<file path="src/rtl/alu_seq_if.sv">
// Control-unit <-> sequential ALU bus: operation request, operands and the
// registered result/flag set returned on completion.
interface alu_seq_if #(
    parameter int WIDTH = 16
);
    logic             start;
    logic [3:0]       OPSEL;
    logic [WIDTH-1:0] AC;
    logic [WIDTH-1:0] DR;
    logic             busy;
    logic             done;
    logic [WIDTH-1:0] RESULT;
    logic [WIDTH-1:0] HI;
    logic             E;
    logic             CO;
    logic             OVF;
    logic             N;
    logic             Z;
    logic             DZ;

    modport master (
        output start, OPSEL, AC, DR,
        input  busy, done, RESULT, HI, E, CO, OVF, N, Z, DZ
    );

    modport slave (
        input  start, OPSEL, AC, DR,
        output busy, done, RESULT, HI, E, CO, OVF, N, Z, DZ
    );
endinterface

</file>
<file path="src/rtl/alu_seq.sv">
// Sequential accumulator ALU: single-cycle AC/DR ops plus iterative unsigned
// MUL (shift-add) and DIV (restoring), with the E flip-flop and status flags.
module alu_seq #(
    parameter int WIDTH = 16
) (
    input logic       clk,
    input logic       rst,
    alu_seq_if.slave  bus
);
    localparam int CW = $clog2(WIDTH + 1);

    localparam logic [3:0] OP_ADD = 4'b0000;
    localparam logic [3:0] OP_AND = 4'b0001;
    localparam logic [3:0] OP_LDA = 4'b0010;
    localparam logic [3:0] OP_CMA = 4'b0011;
    localparam logic [3:0] OP_CIR = 4'b0100;
    localparam logic [3:0] OP_CIL = 4'b0101;
    localparam logic [3:0] OP_SUB = 4'b0110;
    localparam logic [3:0] OP_MUL = 4'b0111;
    localparam logic [3:0] OP_DIV = 4'b1000;
    localparam logic [3:0] OP_CLE = 4'b1001;
    localparam logic [3:0] OP_CME = 4'b1010;

    typedef enum logic [1:0] {IDLE, MUL, DIV} state_t;

    state_t           state_reg, state_next;
    logic [CW-1:0]    count_reg, count_next;
    logic [WIDTH-1:0] work_hi_reg, work_hi_next;
    logic [WIDTH-1:0] work_lo_reg, work_lo_next;
    logic [WIDTH-1:0] operand_reg, operand_next;
    logic [WIDTH-1:0] result_reg, result_next;
    logic [WIDTH-1:0] hi_reg, hi_next;
    logic e_reg, e_next, co_reg, co_next, ovf_reg, ovf_next;
    logic n_reg, n_next, z_reg, z_next, dz_reg, dz_next, done_reg, done_next;

    logic [WIDTH:0]   add_sum, sub_sum, mul_sum, div_shift, div_trial;
    logic             div_ok;
    logic [WIDTH-1:0] single_res, single_hi;
    logic             single_co, single_ovf, single_e, single_dz;

    assign add_sum   = {1'b0, bus.AC} + {1'b0, bus.DR};
    assign sub_sum   = {1'b0, bus.AC} + {1'b0, ~bus.DR} + {{WIDTH{1'b0}}, 1'b1};
    assign mul_sum   = {1'b0, work_hi_reg} + (work_lo_reg[0] ? {1'b0, operand_reg} : '0);
    // Remainder shifted left with the next dividend bit; trial-subtract the divisor.
    assign div_shift = {work_hi_reg, work_lo_reg[WIDTH-1]};
    assign div_trial = div_shift - {1'b0, operand_reg};
    assign div_ok    = (div_shift >= {1'b0, operand_reg});

    always_comb begin
        single_res = bus.AC;
        single_hi  = '0;
        single_co  = 1'b0;
        single_ovf = 1'b0;
        single_e   = e_reg;
        single_dz  = 1'b0;
        case (bus.OPSEL)
            OP_ADD: begin
                {single_co, single_res} = add_sum;
                single_ovf = (bus.AC[WIDTH-1] == bus.DR[WIDTH-1]) &&
                             (add_sum[WIDTH-1] != bus.AC[WIDTH-1]);
                single_e   = add_sum[WIDTH];
            end
            OP_AND: single_res = bus.AC & bus.DR;
            OP_LDA: single_res = bus.DR;
            OP_CMA: single_res = ~bus.AC;
            OP_CIR: begin
                single_res = {e_reg, bus.AC[WIDTH-1:1]};
                single_co  = bus.AC[0];
                single_e   = bus.AC[0];
            end
            OP_CIL: begin
                single_res = {bus.AC[WIDTH-2:0], e_reg};
                single_co  = bus.AC[WIDTH-1];
                single_e   = bus.AC[WIDTH-1];
            end
            OP_SUB: begin
                {single_co, single_res} = sub_sum;
                single_ovf = (bus.AC[WIDTH-1] != bus.DR[WIDTH-1]) &&
                             (sub_sum[WIDTH-1] != bus.AC[WIDTH-1]);
                single_e   = sub_sum[WIDTH];
            end
            // Only reached here for a zero divisor; nonzero divisors iterate.
            OP_DIV: begin
                single_res = '1;
                single_hi  = bus.AC;
                single_dz  = 1'b1;
            end
            OP_CLE: single_e = 1'b0;
            OP_CME: single_e = ~e_reg;
            default: ;
        endcase
    end

    always_comb begin
        state_next   = state_reg;
        count_next   = count_reg;
        work_hi_next = work_hi_reg;
        work_lo_next = work_lo_reg;
        operand_next = operand_reg;
        result_next  = result_reg;
        hi_next      = hi_reg;
        e_next       = e_reg;
        co_next      = co_reg;
        ovf_next     = ovf_reg;
        n_next       = n_reg;
        z_next       = z_reg;
        dz_next      = dz_reg;
        done_next    = 1'b0;
        case (state_reg)
            IDLE: begin
                if (bus.start) begin
                    if (bus.OPSEL == OP_MUL || (bus.OPSEL == OP_DIV && bus.DR != '0)) begin
                        state_next   = (bus.OPSEL == OP_MUL) ? MUL : DIV;
                        work_hi_next = '0;
                        work_lo_next = bus.AC;
                        operand_next = bus.DR;
                        count_next   = '0;
                    end else begin
                        result_next = single_res;
                        hi_next     = single_hi;
                        e_next      = single_e;
                        co_next     = single_co;
                        ovf_next    = single_ovf;
                        n_next      = single_res[WIDTH-1];
                        z_next      = (single_res == '0);
                        dz_next     = single_dz;
                        done_next   = 1'b1;
                    end
                end
            end
            MUL, DIV: begin
                if (state_reg == MUL) begin
                    work_hi_next = mul_sum[WIDTH:1];
                    work_lo_next = {mul_sum[0], work_lo_reg[WIDTH-1:1]};
                end else begin
                    work_hi_next = div_ok ? div_trial[WIDTH-1:0] : div_shift[WIDTH-1:0];
                    work_lo_next = {work_lo_reg[WIDTH-2:0], div_ok};
                end
                count_next = count_reg + CW'(1);
                if (count_reg == CW'(WIDTH - 1)) begin
                    state_next  = IDLE;
                    count_next  = '0;
                    result_next = work_lo_next;
                    hi_next     = work_hi_next;
                    co_next     = 1'b0;
                    ovf_next    = 1'b0;
                    dz_next     = 1'b0;
                    done_next   = 1'b1;
                    if (state_reg == MUL) begin
                        n_next = work_hi_next[WIDTH-1];
                        z_next = ({work_hi_next, work_lo_next} == '0);
                    end else begin
                        n_next = work_lo_next[WIDTH-1];
                        z_next = (work_lo_next == '0);
                    end
                end
            end
            default: state_next = IDLE;
        endcase
    end

    always_ff @(posedge clk) begin
        if (rst) begin
            state_reg   <= IDLE;
            count_reg   <= '0;
            work_hi_reg <= '0;
            work_lo_reg <= '0;
            operand_reg <= '0;
            result_reg  <= '0;
            hi_reg      <= '0;
            e_reg       <= 1'b0;
            co_reg      <= 1'b0;
            ovf_reg     <= 1'b0;
            n_reg       <= 1'b0;
            z_reg       <= 1'b0;
            dz_reg      <= 1'b0;
            done_reg    <= 1'b0;
        end else begin
            state_reg   <= state_next;
            count_reg   <= count_next;
            work_hi_reg <= work_hi_next;
            work_lo_reg <= work_lo_next;
            operand_reg <= operand_next;
            result_reg  <= result_next;
            hi_reg      <= hi_next;
            e_reg       <= e_next;
            co_reg      <= co_next;
            ovf_reg     <= ovf_next;
            n_reg       <= n_next;
            z_reg       <= z_next;
            dz_reg      <= dz_next;
            done_reg    <= done_next;
        end
    end

    assign bus.busy   = (state_reg != IDLE);
    assign bus.done   = done_reg;
    assign bus.RESULT = result_reg;
    assign bus.HI     = hi_reg;
    assign bus.E      = e_reg;
    assign bus.CO     = co_reg;
    assign bus.OVF    = ovf_reg;
    assign bus.N      = n_reg;
    assign bus.Z      = z_reg;
    assign bus.DZ     = dz_reg;
endmodule

</file>
<file path="src/flat_wrapper.sv">
// flat-port wrapper written by rule: the top's interface ports become plain ports
module alu_seq_flat 
#(
    parameter int WIDTH = 16
)
  (clk, rst, bus_start, bus_OPSEL, bus_AC, bus_DR, bus_busy, bus_done, bus_RESULT, bus_HI, bus_E, bus_CO, bus_OVF, bus_N, bus_Z, bus_DZ);
  alu_seq_if #(.WIDTH(WIDTH)) bus_i ();
  input logic clk;
  input logic rst;
  input wire logic [$bits(bus_i.start)-1:0] bus_start;
  input wire logic [$bits(bus_i.OPSEL)-1:0] bus_OPSEL;
  input wire logic [$bits(bus_i.AC)-1:0] bus_AC;
  input wire logic [$bits(bus_i.DR)-1:0] bus_DR;
  output wire logic [$bits(bus_i.busy)-1:0] bus_busy;
  output wire logic [$bits(bus_i.done)-1:0] bus_done;
  output wire logic [$bits(bus_i.RESULT)-1:0] bus_RESULT;
  output wire logic [$bits(bus_i.HI)-1:0] bus_HI;
  output wire logic [$bits(bus_i.E)-1:0] bus_E;
  output wire logic [$bits(bus_i.CO)-1:0] bus_CO;
  output wire logic [$bits(bus_i.OVF)-1:0] bus_OVF;
  output wire logic [$bits(bus_i.N)-1:0] bus_N;
  output wire logic [$bits(bus_i.Z)-1:0] bus_Z;
  output wire logic [$bits(bus_i.DZ)-1:0] bus_DZ;
  assign bus_i.start = bus_start;
  assign bus_i.OPSEL = bus_OPSEL;
  assign bus_i.AC = bus_AC;
  assign bus_i.DR = bus_DR;
  assign bus_busy = bus_i.busy;
  assign bus_done = bus_i.done;
  assign bus_RESULT = bus_i.RESULT;
  assign bus_HI = bus_i.HI;
  assign bus_E = bus_i.E;
  assign bus_CO = bus_i.CO;
  assign bus_OVF = bus_i.OVF;
  assign bus_N = bus_i.N;
  assign bus_Z = bus_i.Z;
  assign bus_DZ = bus_i.DZ;
  alu_seq #(.WIDTH(WIDTH)) u_core (.clk(clk), .rst(rst), .bus(bus_i));
endmodule
</file>
<file path="config.mk">
export PLATFORM = asap7
export DESIGN_NAME = alu_seq_flat
export DESIGN_NICKNAME = d
export VERILOG_FILES = /design/src/rtl/alu_seq_if.sv /design/src/rtl/alu_seq.sv /design/src/flat_wrapper.sv
export SDC_FILE = /design/constraint.sdc
export NUM_CORES = 1
export LEC_CHECK = 0
export BUFFER_PORTS_ARGS = -buffer_cell BUFx3_ASAP7_75t_R
export CORE_ASPECT_RATIO = 1.5
export CORE_UTILIZATION = 55
export CORNER = WC
export CTS_CLUSTER_DIAMETER = 5
export DETAILED_ROUTE_END_ITERATION = 7
export PLACE_DENSITY = 0.75
export SLEW_MARGIN = 20
export SYNTH_ARGS = -nofsm -noshare
export SYNTH_HDL_FRONTEND = slang
export SYNTH_SLANG_ARGS = --single-unit
</file>
<file path="constraint.sdc">
# times in ps, capacitances in fF
create_clock -name clk -period 1069 [get_ports clk]
set_input_delay 53.45 -clock clk [delete_from_list [all_inputs] [get_ports clk]]
set_output_delay 53.45 -clock clk [all_outputs]
set_load 3 [all_outputs]
</file>
==> results of run 1 <==
## path summary, 6_finish.rpt
check,from,to,slack [ps],cells after the start
hold reg to reg,u_core.bus.RESULT[14],u_core.bus.RESULT[14],85,1
setup / recovery,u_core.work_lo_reg[0],u_core.bus.Z,182,14
hold / removal,bus_DR[8],u_core.operand_reg[8],8,2
setup reg to reg,u_core.work_lo_reg[0],u_core.bus.Z,182,14
## stage by stage
step / setup WS, ps / util / area, um2 / hold WS (ps)
2_1_floorplan: 229 / - / 163 / 82.2
3_3_place_gp: 168 / 0.561 / 163 / 85.6
6_report: 182 / 0.572 / 166 / 8.05
5_1_grt: 163 / 0.572 / 166 / 0.861
4_1_cts: 193 / 0.569 / 165 / 0.596
3_5_place_dp: 158 / 0.562 / 163 / 84.9
## logic make-up (layout without fill, tap and decap cells)
kind of cell | count (synthesis) | count (layout) | synth area share
simple gates | 438 | 438 | 0.248
buf+inv | 281 | 243 | 0.110
fa+ha+maj | 29 | 29 | 0.0251
compound gates | 493 | 493 | 0.379
flops | 94 | 94 | 0.168
xor+xnor | 71 | 71 | 0.0702
## report_power, final
part | switching, uW | internal (uW)
clock | 30.4 | 22.8
combinational | 83.4 | 74.6
sequential | 6.21 | 89.4
total | 120 | 187
## cells in the final DEF (no fill, tap or decap), types with 20 or more instances in the layout
cell type,Yosys,routed
OR4x1,20,20
AND4x1,26,26
AND2x2,75,75
AO221x1,38,38
AOI211x1,26,26
DFFHQNx1,94,93
OAI21x1,31,31
OR3x1,52,52
MAJx2,25,25
NAND2x1,79,79
NOR2x1,63,63
OA211x2,73,73
AND3x1,50,50
XNOR2x2,51,51
BUFx3,5,80
OR2x2,44,44
AO21x1,107,106
AOI21x1,36,36
OA21x2,74,74
INVx1,118,117
## worst max-delay path: stages, from the launching register on
cell and delay (ps):
DFFHQNx2 133, INVx1 83, AND3x1 70, FAx1 59, AO21x1 50, AOI211x1 46, OA21x2 58, AND4x1 63
NOR3x1 32, XNOR2x2 48, OA221x2 36, AND5x1 55, AND5x1 65, AO31x2 37, AO21x2 32
## metal layers
metal	global-route usage	up-vias	wire (um)
M7	0	-	0
M6	0	0	0
M5	0.0454	2	203
M4	0.0169	158	371
M3	0.328	974	2430
M2	0.263	7275	1310
M1	-	4932	-
## timing repair
action                                  4_1_cts  5_1_grt
endpoints found under the hold margin         3        2
endpoints found under the setup margin        0        0
hold buffers                                  1        2
## area by class of cell
class | count | area share
inverter | 125 | 0.0337
clock buffer | 11 | 0.00886
clock inverter | 5 | 0.00281
multi-input combinational | 1031 | 0.708
sequential | 94 | 0.165
tap | 154 | 0.0270
timing repair buffer | 102 | 0.0542
==> run metrics, run 1 <==
share of post-route cells with drive strength above 1=0.390; Core Area=around 290 um2; total power=a little over 300 uW; Worst Setup End Kind=register; Post-synth top cells=BUFx2, INVx1, AO21x1; H-tree level count=3; Distinct cells, synth=48; Max VDD drop=~0.79 mV; Worst Path Required=1151 ps; Synthesized Nets=approximately 1400; Multi-input gate area=118 um2; DR DRC count=0; deepest clock path buffer count=2; worst skew pair latency=roughly 100 ps; unrepaired setup endpoints after global routing=false; Synth area leaders=DFFHQNx1, BUFx2, AO21x1; initial drt markers=about 390; Final Hold Vio Count=0; DR WL/cell=between 2 and 3 um; Post-synth ARST share=0; post_cts resized=0; Syn Inst Count=between 1000 and 1500; Antenna Violating Nets Remaining=0; number of synthesized register bits=94; Antenna diodes=0; Reg area=between 20 and 30 um2; largest net degree at the start of global routing=37; TNS Setup=0 ps; sequential area share after synthesis=0.168; Worst Max-Slew Pin Slew=232 ps; Fillers=1547; setup bufs post-CTS=0; fin cells=1522; synthesis-to-layout area growth=1.88%; fmax=1130 MHz; status=complete, no violations; Setup-failing EPs final=0; most frequent cell after synthesis=BUFx2; crit path kind=reg -> reg; Avg Synthesized Cell Area=~0.12 um2; die area=approximately 370 um2; Max FO, Critical Path=10; top cell type by total area after synthesis=DFFHQNx1; final WL=4320 um; Slew Limit Fails=0; Worst EP arrival=a little under 1000 ps; cts bufs inserted=9; vias in the first global route=approximately 12000; Worst slew margin=0.276; fin crit period=around 890 ps; Starting Density=0.561; clk_skew=about 8 ps; Nets=about 1400; Power Dens Cells=approximately 1900 mW/mm2; startpoint types=register; Top FF cell, synth=DFFHQNx1; Yosys top cell area share=0.168; Die Width=16.1 um; Worst Hold Class=in -> reg; Vias/cell=between 8 and 9; fin crit share=0.829; Die Ht=~23 um; hpwl dp=3410 um; Root Buffer=BUFx4; CTS Sinks=between 90 and 100; vias post-DR=around 13000; Synth Warn #=1; # IOs=79; global-route total usage across every layer=0.137; total grt overflow=0; DP Cell Count=about 1500; maximum capacitance violations=0; PortBufs=about 80; CTS tree=done; num rows=77; Leakage=around 2.0 uW; Post-Syn Area=about 160 um2; first-pass GRT wire length=around 6400 um; drt first pass iters=4; clk slew on worst S/H paths=between 40 and 50 ps; Placer Congestion=between 0.6 and 0.7
Power figures use the tool's default switching activity.
==> inputs of run 2 (changes only) <==
Settings changed: ABC_AREA set to 1.
Clock period 1069 ps to 835 ps, I/O delays scaled along.
==> run metrics, run 2 <==
status=complete, no violations (unchanged); Register-to-Register Path Depth=17 (was 14); Worst Setup End Kind=register (unchanged); Power Internal=624 uW (was 187 uW); Die Ht=23.7 um (was 23.1 um); Leakage=2.14 uW (was 2.05 uW); setup slack after layout=98.6 ps (was 182 ps); total grt overflow=0 (unchanged); deepest clock path buffer count=2 (unchanged); Root Buffer=BUFx8 (was BUFx4); Synth area leaders=DFFHQNx1, NOR2x1, AOI21x1 (was DFFHQNx1, BUFx2, AO21x1); Distinct cells, synth=43 (was 48); CTS Sinks=94 (unchanged); share of post-route cells with drive strength above 1=0.244 (was 0.390); NetSw=692 uW (was 120 uW); Post-synth ARST share=0 (unchanged); Antenna Violating Nets Remaining=0 (unchanged); Seq pwr share=0.161 (was 0.310); fmax=1360 MHz (was 1130 MHz); Worst Max-Slew Pin Slew=242 ps (was 232 ps); DR WL/cell=2.59 um (was 2.84 um); top cell type by total area after synthesis=DFFHQNx1 (unchanged); Post-synth top cells=INVx1, NOR2x1, NAND2x1 (was BUFx2, INVx1, AO21x1); Core Area=311 um2 (was 291 um2); # IOs=79 (unchanged); Max FO, Critical Path=13 (was 10); Max VDD drop=3.19 mV (was 0.793 mV); sequential area share after synthesis=0.158 (was 0.168); num rows=80 (was 77); PortBufs=78 (unchanged); cts bufs inserted=9 (unchanged); setup bufs post-CTS=0 (unchanged); sw frac=0.525 (was 0.389); Worst EP arrival=798 ps (was 969 ps); global-route total usage across every layer=0.144 (was 0.137); Worst Path Required=897 ps (was 1151 ps); fin crit period=736 ps (was 887 ps); largest net degree at the start of global routing=60 (was 37); fin crit share=0.882 (was 0.829); Power Dens Cells=7260 mW/mm2 (was 1860 mW/mm2); Vias/cell=7.71 (was 8.77); Top FF cell, synth=DFFHQNx1 (unchanged); number of synthesized register bits=94 (unchanged); DR DRC count=0 (unchanged); H-tree level count=3 (unchanged); Worst slew margin=0.245 (was 0.276); clk_skew=5.85 ps (was 7.99 ps); Comb power frac=0.760 (was 0.517); drt first pass iters=4 (unchanged); hpwl dp=3850 um (was 3410 um); Antenna diodes=0 (unchanged); worst skew pair latency=83 ps (was 102 ps); Synthesized Nets=1637 (was 1449); first-pass GRT wire length=6900 um (was 6430 um); startpoint types=register (unchanged); pre-CTS WS=55.3 ps (was 158 ps); vias in the first global route=12700 (was 11800); clk slew on worst S/H paths=30 ps (was 46 ps); unrepaired setup endpoints after global routing=false (unchanged); initial drt markers=281 (was 387); Fillers=1797 (was 1547); post_cts resized=0 (unchanged); Final Hold Vio Count=0 (unchanged); Setup-failing EPs final=0 (unchanged); Synth Warn #=1 (unchanged); Worst Hold Class=in -> reg (unchanged); Avg Synthesized Cell Area=0.109 um2 (was 0.116 um2); Slew Limit Fails=0 (unchanged); Die Width=16.5 um (was 16.1 um); TNS Setup=0 ps (unchanged); CTS tree=done (unchanged); synthesis-to-layout area growth=4.82% (was 1.88%); vias post-DR=13700 (was 13300); maximum capacitance violations=0 (unchanged); most frequent cells in the layout=INVx1, NOR2x1, NAND2x1 (was INVx1, AO21x1, DFFHQNx1); Post-CTS Hold Buffers=0 (was 1); crit path kind=reg -> reg (unchanged); final WL=4610 um (was 4320 um); most frequent cell after synthesis=INVx1 (was BUFx2); Syn Inst Count=1594 (was 1406); WHS Path Cells=2 (unchanged); die area=391 um2 (was 371 um2); Starting Density=0.556 (was 0.561); clock power share=0.079 (was 0.172); Post-Syn Area=173 um2 (was 163 um2); Yosys top cell area share=0.158 (was 0.168); Placer Congestion=0.611 (was 0.642); Nets=1656 (was 1406); most common cell after layout, fill and taps aside=INVx1 (unchanged)
-- run 2: layer usage --
metal  vias to the layer above  wire [um]  track usage
M1                        5217          -            -
M2                        7530       1300        0.253
M3                         834       2780        0.366
M4                         131        313       0.0166
M5                           0        223       0.0472
M6                           0          0            0
M7                           -          0            0
-- run 2: power by group through the flow --
| stage | clock, uW | combinational, uW | sequential, uW |
|---|---|---|---|
| 2_1_floorplan | 0 | 918 | 193 |
| 3_3_place_gp | 0 | 981 | 215 |
| 3_5_place_dp | 0 | 987 | 216 |
| 4_1_cts | 104 | 990 | 211 |
| 5_1_grt | 108 | 1030 | 214 |
| 6_report | 105 | 1000 | 212 |
-- run 2: path summary, 6_finish.rpt --
| path | startpoint | endpoint | slack, ps |
|---|---|---|---|
| min | rst | u_core.bus.RESULT[9] | 15 |
| max reg2reg | u_core.work_lo_reg[0] | u_core.bus.Z | 99 |
| min reg2reg | u_core.count_reg[4] | u_core.count_reg[4] | 81 |
| max | u_core.work_lo_reg[0] | u_core.bus.Z | 99 |
-- run 2: per-stage QoR --
step / cell area (um2) / hold WS (ps) / util / cells / total power [uW]
4_1_cts: 181 / 9.49 / 0.582 / 1778 / 1310
6_report: 181 / 15.5 / 0.582 / 1778 / 1320
5_1_grt: 181 / 12.1 / 0.582 / 1778 / 1360
3_5_place_dp: 178 / 80.8 / 0.570 / 1762 / 1200
3_3_place_gp: 178 / 79.3 / 0.570 / 1762 / 1200
2_1_floorplan: 173 / 75.8 / - / 1594 / 1110
-- run 2: logic make-up after synthesis --
logic type      share of synthesized area
fa+ha+maj                         0.00775
simple gates                        0.320
compound gates                      0.335
buf+inv                             0.112
xor+xnor                           0.0669
flops                               0.158
-- run 2: cell type report --
type,count,area [um2],share of cell area
clock buffers,12,2.89,0.0159
flip-flops and latches,94,27.4,0.151
repair buffers,100,8.54,0.0471
inverters,235,10.6,0.0586
well taps,160,4.67,0.0257
multi-input cells,1173,126,0.696
clock inverters,4,0.933,0.00514
-- run 2: critical path, cell delays in order (launching register included) --
cell and delay, ps:
DFFHQNx2 137, BUFx5 80, NOR2x1 46, XOR2x2 74, NOR2x1 46, NAND2x1 36, NOR2x1 32, INVx2 17
NOR2x1 23, OAI21x1 26, AOI21x1 24, AOI21x1 39, NAND2x1 23, NOR2x1 22, NAND2x1 19, OAI21x1 22
NAND2x1 20, AOI21x1 17
